$ cat src/rtl/lsu_mem_ctrl.sv
// Load/store sequencer between the control FSM and a word-wide, big-endian data memory.
// Sub-word stores do a read-modify-write. Loads return a sign- or zero-extended result.
module lsu_mem_ctrl #(
    parameter logic [5:0] MEM_PHASE = 6'b001000
) (
    input  logic        CLK,
    input  logic        RST_N,
    input  logic        start,
    input  logic        is_store,
    input  logic [1:0]  size,
    input  logic        sign_ext,
    input  logic [31:0] addr,
    input  logic [31:0] store_data,
    input  logic [31:0] mem_rdata,
    output logic [31:0] mem_addr,
    output logic [31:0] mem_wdata,
    output logic        mem_dr,
    output logic        mem_dw,
    output logic [5:0]  mem_state,
    output logic [31:0] load_data,
    output logic        busy,
    output logic        done,
    output logic        err
);

    typedef enum logic [2:0] {IDLE, RD, CAP, WR, FIN} state_t;

    state_t      state;
    logic        st_q;
    logic [1:0]  size_q;
    logic        sext_q;
    logic [31:0] addr_q;
    logic [15:0] sdata_q;

    function automatic logic misaligned(input logic [1:0] sz, input logic [1:0] a);
        return (sz == 2'b11) || (sz == 2'b01 && a[0]) || (sz == 2'b10 && a != 2'b00);
    endfunction

    // Byte offset 0 is the most significant byte of the word.
    function automatic logic [31:0] extract(input logic [31:0] w, input logic [1:0] sz,
                                            input logic [1:0] a, input logic sx);
        logic signed [7:0]  b;
        logic signed [15:0] h;
        logic signed [31:0] ext;
        case (a)
            2'd0:    b = w[31:24];
            2'd1:    b = w[23:16];
            2'd2:    b = w[15:8];
            default: b = w[7:0];
        endcase
        h = a[1] ? w[15:0] : w[31:16];
        case (sz)
            2'b00: begin
                ext = b;
                return sx ? ext : {24'b0, b};
            end
            2'b01: begin
                ext = h;
                return sx ? ext : {16'b0, h};
            end
            default: return w;
        endcase
    endfunction

    function automatic logic [31:0] merge(input logic [31:0] w, input logic [1:0] sz,
                                          input logic [1:0] a, input logic [15:0] sd);
        logic [31:0] m;
        m = w;
        if (sz == 2'b00) begin
            case (a)
                2'd0:    m[31:24] = sd[7:0];
                2'd1:    m[23:16] = sd[7:0];
                2'd2:    m[15:8]  = sd[7:0];
                default: m[7:0]   = sd[7:0];
            endcase
        end else if (a[1]) begin
            m[15:0] = sd;
        end else begin
            m[31:16] = sd;
        end
        return m;
    endfunction

    always_ff @(posedge CLK or negedge RST_N) begin
        if (!RST_N) begin
            state     <= IDLE;
            st_q      <= 1'b0;
            size_q    <= 2'b00;
            sext_q    <= 1'b0;
            addr_q    <= 32'b0;
            sdata_q   <= 16'b0;
            mem_addr  <= 32'b0;
            mem_wdata <= 32'b0;
            mem_dr    <= 1'b0;
            mem_dw    <= 1'b0;
            mem_state <= 6'b0;
            load_data <= 32'b0;
            busy      <= 1'b0;
            done      <= 1'b0;
            err       <= 1'b0;
        end else begin
            // Strobes and pulses last one cycle unless a transition re-asserts them.
            mem_dr    <= 1'b0;
            mem_dw    <= 1'b0;
            mem_state <= 6'b0;
            mem_addr  <= 32'b0;
            mem_wdata <= 32'b0;
            done      <= 1'b0;
            err       <= 1'b0;
            case (state)
                IDLE: begin
                    if (start) begin
                        st_q    <= is_store;
                        size_q  <= size;
                        sext_q  <= sign_ext;
                        addr_q  <= addr;
                        sdata_q <= store_data[15:0];
                        busy    <= 1'b1;
                        if (misaligned(size, addr[1:0])) begin
                            state <= FIN;
                            done  <= 1'b1;
                            err   <= 1'b1;
                        end else if (is_store && size == 2'b10) begin
                            state     <= WR;
                            mem_dw    <= 1'b1;
                            mem_state <= MEM_PHASE;
                            mem_addr  <= {addr[31:2], 2'b00};
                            mem_wdata <= store_data;
                        end else begin
                            state     <= RD;
                            mem_dr    <= 1'b1;
                            mem_state <= MEM_PHASE;
                            mem_addr  <= {addr[31:2], 2'b00};
                        end
                    end
                end
                RD: state <= CAP;
                CAP: begin
                    if (st_q) begin
                        state     <= WR;
                        mem_dw    <= 1'b1;
                        mem_state <= MEM_PHASE;
                        mem_addr  <= {addr_q[31:2], 2'b00};
                        mem_wdata <= merge(mem_rdata, size_q, addr_q[1:0], sdata_q);
                    end else begin
                        state     <= FIN;
                        done      <= 1'b1;
                        load_data <= extract(mem_rdata, size_q, addr_q[1:0], sext_q);
                    end
                end
                WR: begin
                    state <= FIN;
                    done  <= 1'b1;
                end
                default: begin
                    state <= IDLE;
                    busy  <= 1'b0;
                end
            endcase
        end
    end

endmodule

$ cat config.mk
export PLATFORM = asap7
export DESIGN_NAME = lsu_mem_ctrl
export DESIGN_NICKNAME = d
export VERILOG_FILES = /design/src/rtl/lsu_mem_ctrl.sv
export SDC_FILE = /design/constraint.sdc
export NUM_CORES = 1
export LEC_CHECK = 0
export BUFFER_PORTS_ARGS = -buffer_cell BUFx2_ASAP7_75t_R
export CAP_MARGIN = 15
export CORE_MARGIN = 2
export CORE_UTILIZATION = 28
export CORNER = WC
export DETAILED_ROUTE_END_ITERATION = 10
export GPL_TIMING_DRIVEN = 0
export PLACE_DENSITY = 0.61
export SLEW_MARGIN = 10
export SYNTH_ARGS = -nofsm -noshare
export SYNTH_HDL_FRONTEND = slang
export SYNTH_SLANG_ARGS = --single-unit
$ cat constraint.sdc
# times in ps, capacitances in fF
create_clock -name CLK -period 580 [get_ports CLK]
set_input_delay 116 -clock CLK [delete_from_list [all_inputs] [get_ports CLK]]
set_output_delay 116 -clock CLK [all_outputs]
set_load 2 [all_outputs]
==> impl_metrics.tcl, run 1 <==
set metrics [dict create \
    status "complete, no violations" \
    crit_start "state[2]" \
    m4_length_um 549 \
    worstPathArrival_ps 564 \
    numPlacedInstances 1283 \
    fin_hold_ws_ps 16.0 \
    reg2reg_slack_ps 112 \
    yosysWarnings 1 \
    leakage_nw 1400 \
    numCtsBuffers 17 \
    setup_viol 0 \
    ir_drop_mv 2.51 \
    fin_cells 1316 \
    slew-limit-headroom 0.532 \
    ys_seq_area_frac 0.510 \
    core_um2 404 \
    layout-drive-gt1-share 0.339 \
    syn_to_final_growth_pct 28.3 \
    worst_ep_required_time_ps 676 \
    grt_pass1_vias 8031 \
    hold_path.class "primary input to flip-flop" \
    r2r_cells 5 \
    powerDensity_nw_per_um2 8210 \
    timing.fmax_mhz 2140 \
    whs_path_depth 2 \
    final_net_count 1258 \
    critPathLaunchType "flip-flop" \
    start_util 0.286 \
    die_x_um 24.3 \
    ctsLongestPathBuffers 2 \
    drtAntennaViolNets 0 \
    cts-htree-levels 4 \
    path_class "flip-flop to flip-flop" \
    synth_area_per_cell_um2 0.150 \
    drtPass1Iterations 4 \
    r2r-end "mem_wdata[29]" \
    gr-total-overflow 0 \
    finClkSkew_ps 8.42 \
    finalHoldViolCount 0 \
    cts_tree "done" \
    end_kind "flip-flop" \
    drt_iter0_markers 253 \
    die_area_um2 590 \
    fin_crit_ps 468 \
    clk_pin_slew_ps 26 \
    yosys_register_bits 155 \
    yosysMostFrequentCell "DFFASRHQNx1" \
    portBuffers 202 \
    postLayoutCoreUtil 0.367 \
    m3_length_mm 1.49 \
    fin_crit_sh 0.807 \
    endpoint "mem_wdata[29]" \
    wire_per_inst_um 2.70 \
    setup_ws_ps 112 \
    clk_latency_ps 129 \
    synth_area_um2 115 \
    synthTopCellsByCount "DFFASRHQNx1 (155), INVx1 (145), AO21x1 (72)" \
    wl_mm 3.56 \
    ioPinCount 210 \
    finalPower_w 0.00122 \
    yosysTopAreaCellShare 0.510 \
    synth-main-ff-cell "DFFASRHQNx1" \
    n_antenna_cell 0 \
    worst_slew_pin_slew_ps 150 \
    cap_violations 0 \
    num_vias 8909 \
    syn_inst 771 \
    drc 0 \
    die_height_um 24.3 \
    dp_hpwl_mm 2.82 \
    gp_congestion 0.581 \
    placementRows 74 \
    synthTopCellsByArea "DFFASRHQNx1 (51%), INVx1 (5.5%), AO21x1 (5.5%)" \
    rsz0062_at_grt "no" \
    avgViaCountPerCell 6.77 \
    place_ws_ps 79.5 \
    maxSlewViolCount 0 \
    grt_use_total 0.0712 \
    grt_max_degree 60 \
    root_buffer "BUFx4" \
    async_reset_ff_frac 1.00 \
    r2r-start "state[2]" \
    yosysUniqueCellTypes 33 \
    m2_length_mm 1.28 \
    synth_top_area_cell "DFFASRHQNx1" \
    timing.critical_path.fanout_max 10 \
    cts_sinks 155 \
    grt_pass1_wl_mm 5.07 \
]
[state kept, by name, indices dropped and copies added (netlist names)]
register   cells
mem_wdata     32
st_q           1
sext_q         1
mem_dr         1
mem_dw         1
sdata_q       16
size_q         2
load_data     32
mem_addr      30
mem_state      1
err            1
addr_q        32
done           1
busy           1
state          3
[per-stage QoR]
stage          TNS, ps  area, µm²
6_report             0        148
5_1_grt              0        148
4_1_cts              0        148
3_5_place_dp         0        142
3_3_place_gp     -5574        141
2_1_floorplan        0        122
[worst min-delay path by stage]
| stage | start | slack [ps] | endpoint |
|---|---|---|---|
| 6_report | addr[17] | 16 | mem_addr[17] |
| 5_1_grt | addr[10] | 3 | mem_addr[10] |
| 4_1_cts | addr[29] | 8 | mem_addr[29] |
| 3_5_place_dp | load_data[13] | 85 | load_data[13] |
| 3_3_place_gp | load_data[13] | 84 | load_data[13] |
| 2_1_floorplan | load_data[13] | 80 | load_data[13] |
[repair_timing]
action | 4_1_cts | 5_1_grt
hold buffers | 1 | 0
setup buffers | 0 | 0
hold endpoints to repair | 44 | 0
resized for setup | 0 | 0
[cell families after synthesis]
kind of cell | synth area share
compound gates | 0.261
buf+inv | 0.0975
simple gates | 0.131
flops | 0.510
other cells | 0.000759
[placed cells by master, fill, tap and decap left out, types with 2 or more instances in the layout]
cell and instances:
BUFx3 7, INVx6 3, OR4x1 3, AO221x1 9
OA21x2 11, BUFx8 2, AOI22x1 12, CKINVDCx5p33 2
AO221x2 4, INVx4 2, TIEHIx1 155, BUFx2 255
BUFx10 16, OA211x2 19, INVx5 3, AND2x2 14
BUFx6f 3, AO21x1 72, INVx1 145, OR2x2 5
AO22x2 24, AOI21x1 11, OA22x2 17, AND3x1 33
NOR2x1 67, DFFASRHQNx1 155, BUFx24 2, AO22x1 30
TIELOx1 7, AND4x1 12, NAND2x1 29, INVx3 2
AOI221x1 24, OR3x1 4
[metal layers]
layer  up-vias  GRT usage
M5           2     0.0356
M2        4934      0.154
M3         632      0.121
M1        3208          -
M6           0          0
M7           -          0
M4         133     0.0447
[area by class of cell]
class	count	area (µm²)
multi-input combinational	406	45.2
tie	162	7.09
clock buffer	19	3.62
sequential	155	58.8
timing repair buffer	205	15.8
tap	148	4.32
buffer	62	4.84
clock inverter	13	1.97
fill	1993	256
inverter	146	6.40
[worst max-delay path, stage by stage, from the launching register on]
cell         delay (ps)
DFFASRHQNx1         119
NAND2x1              52
AOI211x1             77
AND4x2               91
BUFx3                52
AO22x2               42
[where the power goes]
group | internal [W] | total, W | leakage [nW] | switching [W]
combinational | 0.000259 | 0.000580 | 969 | 0.000320
clock | 0.000112 | 0.000220 | 96.6 | 0.000108
sequential | 0.000347 | 0.000415 | 337 | 0.0000674
Power figures use the tool's default switching activity.
==> run 2: changes to the inputs <==
==> constraint.sdc (replaced) <==
# times in ps, capacitances in fF
create_clock -name CLK -period 490 [get_ports CLK]
set_input_delay 98 -clock CLK [delete_from_list [all_inputs] [get_ports CLK]]
set_output_delay 98 -clock CLK [all_outputs]
set_load 2 [all_outputs]
==> impl_metrics.tcl, run 2 (same netlist as run 1, synthesis figures left out) <==
set metrics [dict create \
    cts_tree "done" \
    seqCellArea_um2 58.8 \
    ioPinCount 210 \
    cts-htree-levels 4 \
    root_buffer "BUFx4" \
    end_kind "flip-flop" \
    final_common_cell "BUFx2" \
    hold_path.class "primary input to flip-flop" \
    rsz0062_at_grt "no" \
    status "complete, no violations" \
    drtPass1Iterations 4 \
    clk_latency_ps 129 \
    cpPeakStageDelay_ps 119 \
    start_util 0.286 \
    final_cell_mix "BUFx2 (317), DFFASRHQNx1 (155), TIEHIx1 (155)" \
    clk_pin_slew_ps 25 \
    avgViaCountPerCell 6.65 \
    path_class "flip-flop to flip-flop" \
    cts_sinks 155 \
    setup_viol 0 \
    final_net_count 1320 \
    grt_max_degree 60 \
    multi_input_area_um2 45.2 \
    grt_pass1_wl_mm 5.14 \
    numCtsBuffers 17 \
    fill_cells 2015 \
    core_um2 404 \
    die_x_um 24.3 \
    timing.critical_path.fanout_max 10 \
    worstPathArrival_ps 566 \
    syn_to_final_growth_pct 32.3 \
    placementRows 74 \
    crit_path_top_delay_cell "DFFASRHQNx1" \
    m3_length_mm 1.53 \
    fin_crit_sh 0.958 \
    gr-total-overflow 0 \
    wl_mm 3.58 \
    die_area_um2 590 \
    num_vias 9170 \
    die_height_um 24.3 \
    finalPower_w 0.00145 \
    ir_drop_mv 2.97 \
    top_regs "addr_q (32), load_data (32), mem_wdata (32)" \
    timing.fmax_mhz 2130 \
    m2_length_mm 1.34 \
    worst_ep_required_time_ps 587 \
    finClkSkew_ps 8.33 \
    critical_path.cell_chain "NAND2x1 > AOI211x1 > AND4x2 > BUFx3 > AO22x2" \
    dp_hpwl_mm 2.82 \
    drtAntennaViolNets 0 \
    m4_length_um 492 \
    critPathLaunchType "flip-flop" \
    cap_violations 0 \
    n_antenna_cell 0 \
    maxSlewViolCount 0 \
    drc 0 \
    layout-drive-gt1-share 0.372 \
    fin_crit_ps 470 \
    fin_hold_ws_ps 10.3 \
    powerDensity_nw_per_um2 9490 \
    finalHoldViolCount 0 \
    grt_use_total 0.0715 \
    portBuffers 202 \
    wire_per_inst_um 2.60 \
    grt_pass1_vias 8287 \
    gp_congestion 0.581 \
    ctsLongestPathBuffers 2 \
    worst_slew_pin_slew_ps 151 \
    leakage_nw 1460 \
    drt_iter0_markers 226 \
    cts_setup_buffers 0 \
    slew-limit-headroom 0.527 \
]
run 2: power breakdown:
part	internal, W	switching [W]
combinational	0.000311	0.000382
clock	0.000133	0.000128
sequential	0.000411	0.0000803
run 2: repair_timing:
item	CTS	global route
hold buffers	60	3
endpoints found under the hold margin	145	4
gates resized for setup	0	0
run 2: routing by layer:
layer / share of wire / up-vias / GRT usage
M1: - / 3332 / -
M2: 0.37 / 5061 / 0.161
M3: 0.43 / 658 / 0.125
M4: 0.14 / 117 / 0.0371
M5: 0.061 / 2 / 0.0320
M6: 0 / 0 / 0
M7: 0 / - / 0
run 2: worst paths after layout:
check,slack (ps),cells past startpoint,from,to
setup / recovery,20,5,state[2],mem_wdata[15]
hold / removal,10,2,size[0],size_q[0]
setup reg to reg,20,5,state[2],mem_wdata[15]
hold reg to reg,84,1,load_data[9],load_data[9]
max in group asynchronous,275,5,RST_N,mem_addr[3]
min in group asynchronous,19,3,RST_N,load_data[29]
run 2: area by class of cell:
type	instances	area share
plain buffers	62	0.0317
inverters	146	0.0420
tie cells	162	0.0465
repair buffers	267	0.133
clock inverters	13	0.0129
flip-flops and latches	155	0.385
clock buffers	19	0.0237
well taps	148	0.0283
multi-input cells	406	0.296
run 2: critical path: cells and delay by family (launching register included):
kind | cells | cell delay, ps
AND/OR/NAND/NOR | 2 | 144
flip-flops | 1 | 119
AO/OA/AOI/OAI | 2 | 121
buffers and inverters | 1 | 52
run 2: stage by stage:
step | TNS [ps] | cells | setup slack, ps | util | instance area [µm²]
5_1_grt | 0 | 1378 | 8.49 | 0.378 | 152
3_3_place_gp | -16734 | 1281 | -127 | 0.350 | 141
2_1_floorplan | 0 | 931 | 93.4 | - | 122
4_1_cts | 0 | 1375 | 22.4 | 0.377 | 152
3_5_place_dp | 0 | 1283 | 7.51 | 0.353 | 142
6_report | 0 | 1378 | 20.4 | 0.378 | 152
==> run 3: changes to the inputs <==
--- a/config.mk
+++ b/config.mk
@@ -12,7 +12,7 @@
 export CORNER = WC
 export DETAILED_ROUTE_END_ITERATION = 10
 export GPL_TIMING_DRIVEN = 0
-export PLACE_DENSITY = 0.61
+export PLACE_DENSITY = 0.54
 export SLEW_MARGIN = 10
 export SYNTH_ARGS = -nofsm -noshare
 export SYNTH_HDL_FRONTEND = slang
==> impl_metrics.tcl, run 3 (same netlist as run 1, synthesis figures left out) <==
set metrics [dict create \
    start_util 0.286 \
    path_class "flip-flop to flip-flop" \
    top_layer_used "M5" \
    ir_drop_mv 2.89 \
    numCtsBuffers 17 \
    top_regs "addr_q (32), load_data (32), mem_wdata (32)" \
    m4_length_um 414 \
    endpoint "mem_wdata[6]" \
    num_vias 9006 \
    seqCellArea_um2 58.8 \
    dp_hpwl_mm 2.86 \
    critPathLaunchType "flip-flop" \
    gp_congestion 0.590 \
    cts_sinks 155 \
    die_area_um2 590 \
    cts_tree "done" \
    die_x_um 24.3 \
    slew-limit-headroom 0.544 \
    cpPeakStageDelay_ps 117 \
    core_um2 404 \
    cts-htree-levels 4 \
    finalHoldViolCount 0 \
    postLayoutCellArea_um2 152 \
    finClkSkew_ps 8.60 \
    drc 0 \
    gr-total-overflow 0 \
    timing.fmax_mhz 2170 \
    worstPathArrival_ps 557 \
    critical_path.cell_chain "NAND2x1 > AOI211x1 > AND4x2 > BUFx3 > AO22x2" \
    layout-drive-gt1-share 0.373 \
    final_net_count 1321 \
    postPlaceCellArea_um2 142 \
    status "complete, no violations" \
    grt_pass1_wl_mm 5.17 \
    grt_use_total 0.0719 \
    m2_length_mm 1.36 \
    n_antenna_cell 0 \
    fin_crit_sh 0.940 \
    r2r-end "mem_wdata[6]" \
    final_common_cell "BUFx2" \
    clk_latency_ps 129 \
    syn_to_final_growth_pct 31.7 \
    ctsLongestPathBuffers 2 \
    timing.critical_path.fanout_max 10 \
    grt_max_degree 56 \
    powerDensity_nw_per_um2 9470 \
    worst_slew_pin_slew_ps 146 \
    r2r-start "state[2]" \
    postLayoutCoreUtil 0.376 \
    fill_cells 2097 \
    m3_length_mm 1.58 \
    final_cell_mix "BUFx2 (320), DFFASRHQNx1 (155), TIEHIx1 (155)" \
    reg2reg_slack_ps 29 \
    hold_path.class "primary input to flip-flop" \
    drt_iter0_markers 199 \
    wire_per_inst_um 2.59 \
    maxSlewViolCount 0 \
    fin_crit_ps 461 \
    root_buffer "BUFx4" \
    ioPinCount 210 \
    avgViaCountPerCell 6.53 \
    end_kind "flip-flop" \
    r2r_cells 5 \
    clk_pin_slew_ps 24 \
    cap_violations 0 \
    leakage_nw 1460 \
    drtPass1Iterations 4 \
    setup_viol 0 \
    placementRows 74 \
    worst_ep_required_time_ps 587 \
    wl_mm 3.57 \
    crit_start "state[2]" \
    grt_pass1_vias 8356 \
    rsz0062_at_grt "no" \
    crit_path_top_delay_cell "DFFASRHQNx1" \
    portBuffers 202 \
    die_height_um 24.3 \
    multi_input_area_um2 45.2 \
    drtAntennaViolNets 0 \
]
## run 3: stage by stage
stage	hold WS, ps	setup TNS, ps	power, W	std cells	setup WS, ps
floorplan	69.8	0	0.00100	931	93.4
global placement	85.3	-17084	0.00118	1281	-120
detailed placement	85.1	0	0.00118	1283	3.12
CTS	0.787	0	0.00145	1374	16.2
global route	0.503	0	0.00150	1379	5.42
finish	11.1	0	0.00144	1379	29.5
## run 3: worst min path at each step
stage,startpoint,end,slack [ps],depth (start not counted)
2_1_floorplan,RST_N,addr_q[0],70,0
3_3_place_gp,load_data[13],load_data[13],85,1
3_5_place_dp,load_data[12],load_data[12],85,1
4_1_cts,addr[1],addr_q[1],0.8,2
5_1_grt,store_data[17],mem_wdata[17],0.5,2
6_report,size[0],size_q[0],11,2
## run 3: final cells by class
type	instances	share of cell area
Tap cell	148	0.0284
Clock inverter	9	0.00499
Inverter	146	0.0421
Buffer	62	0.0319
Multi-Input combinational cell	406	0.298
Timing Repair Buffer	268	0.134
Tie cell	162	0.0467
Clock buffer	23	0.0273
Sequential cell	155	0.387
## run 3: per-layer routing
layer	global-route usage	vias up
M1	-	3334
M2	0.156	4952
M3	0.131	578
M4	0.0358	142
M5	0.0325	0
M6	0	0
M7	0	-
## run 3: power breakdown
group	internal (W)	switching, W
Clock	0.000142	0.000116
Combinational	0.000311	0.000379
Sequential	0.000411	0.0000776
## run 3: worst max-delay path: cells and delay by family, from the launching register on
| family | cells | cell delay [ps] |
|---|---|---|
| simple gates | 2 | 141 |
| flops | 1 | 117 |
| compound gates | 2 | 116 |
| buf+inv | 1 | 52 |
## run 3: timing repair
| item | in CTS | in global routing |
|---|---|---|
| endpoints found under the hold margin | 140 | 5 |
| setup buffers | 0 | 0 |
| hold buffers | 59 | 5 |
| resized for setup | 0 | 0 |
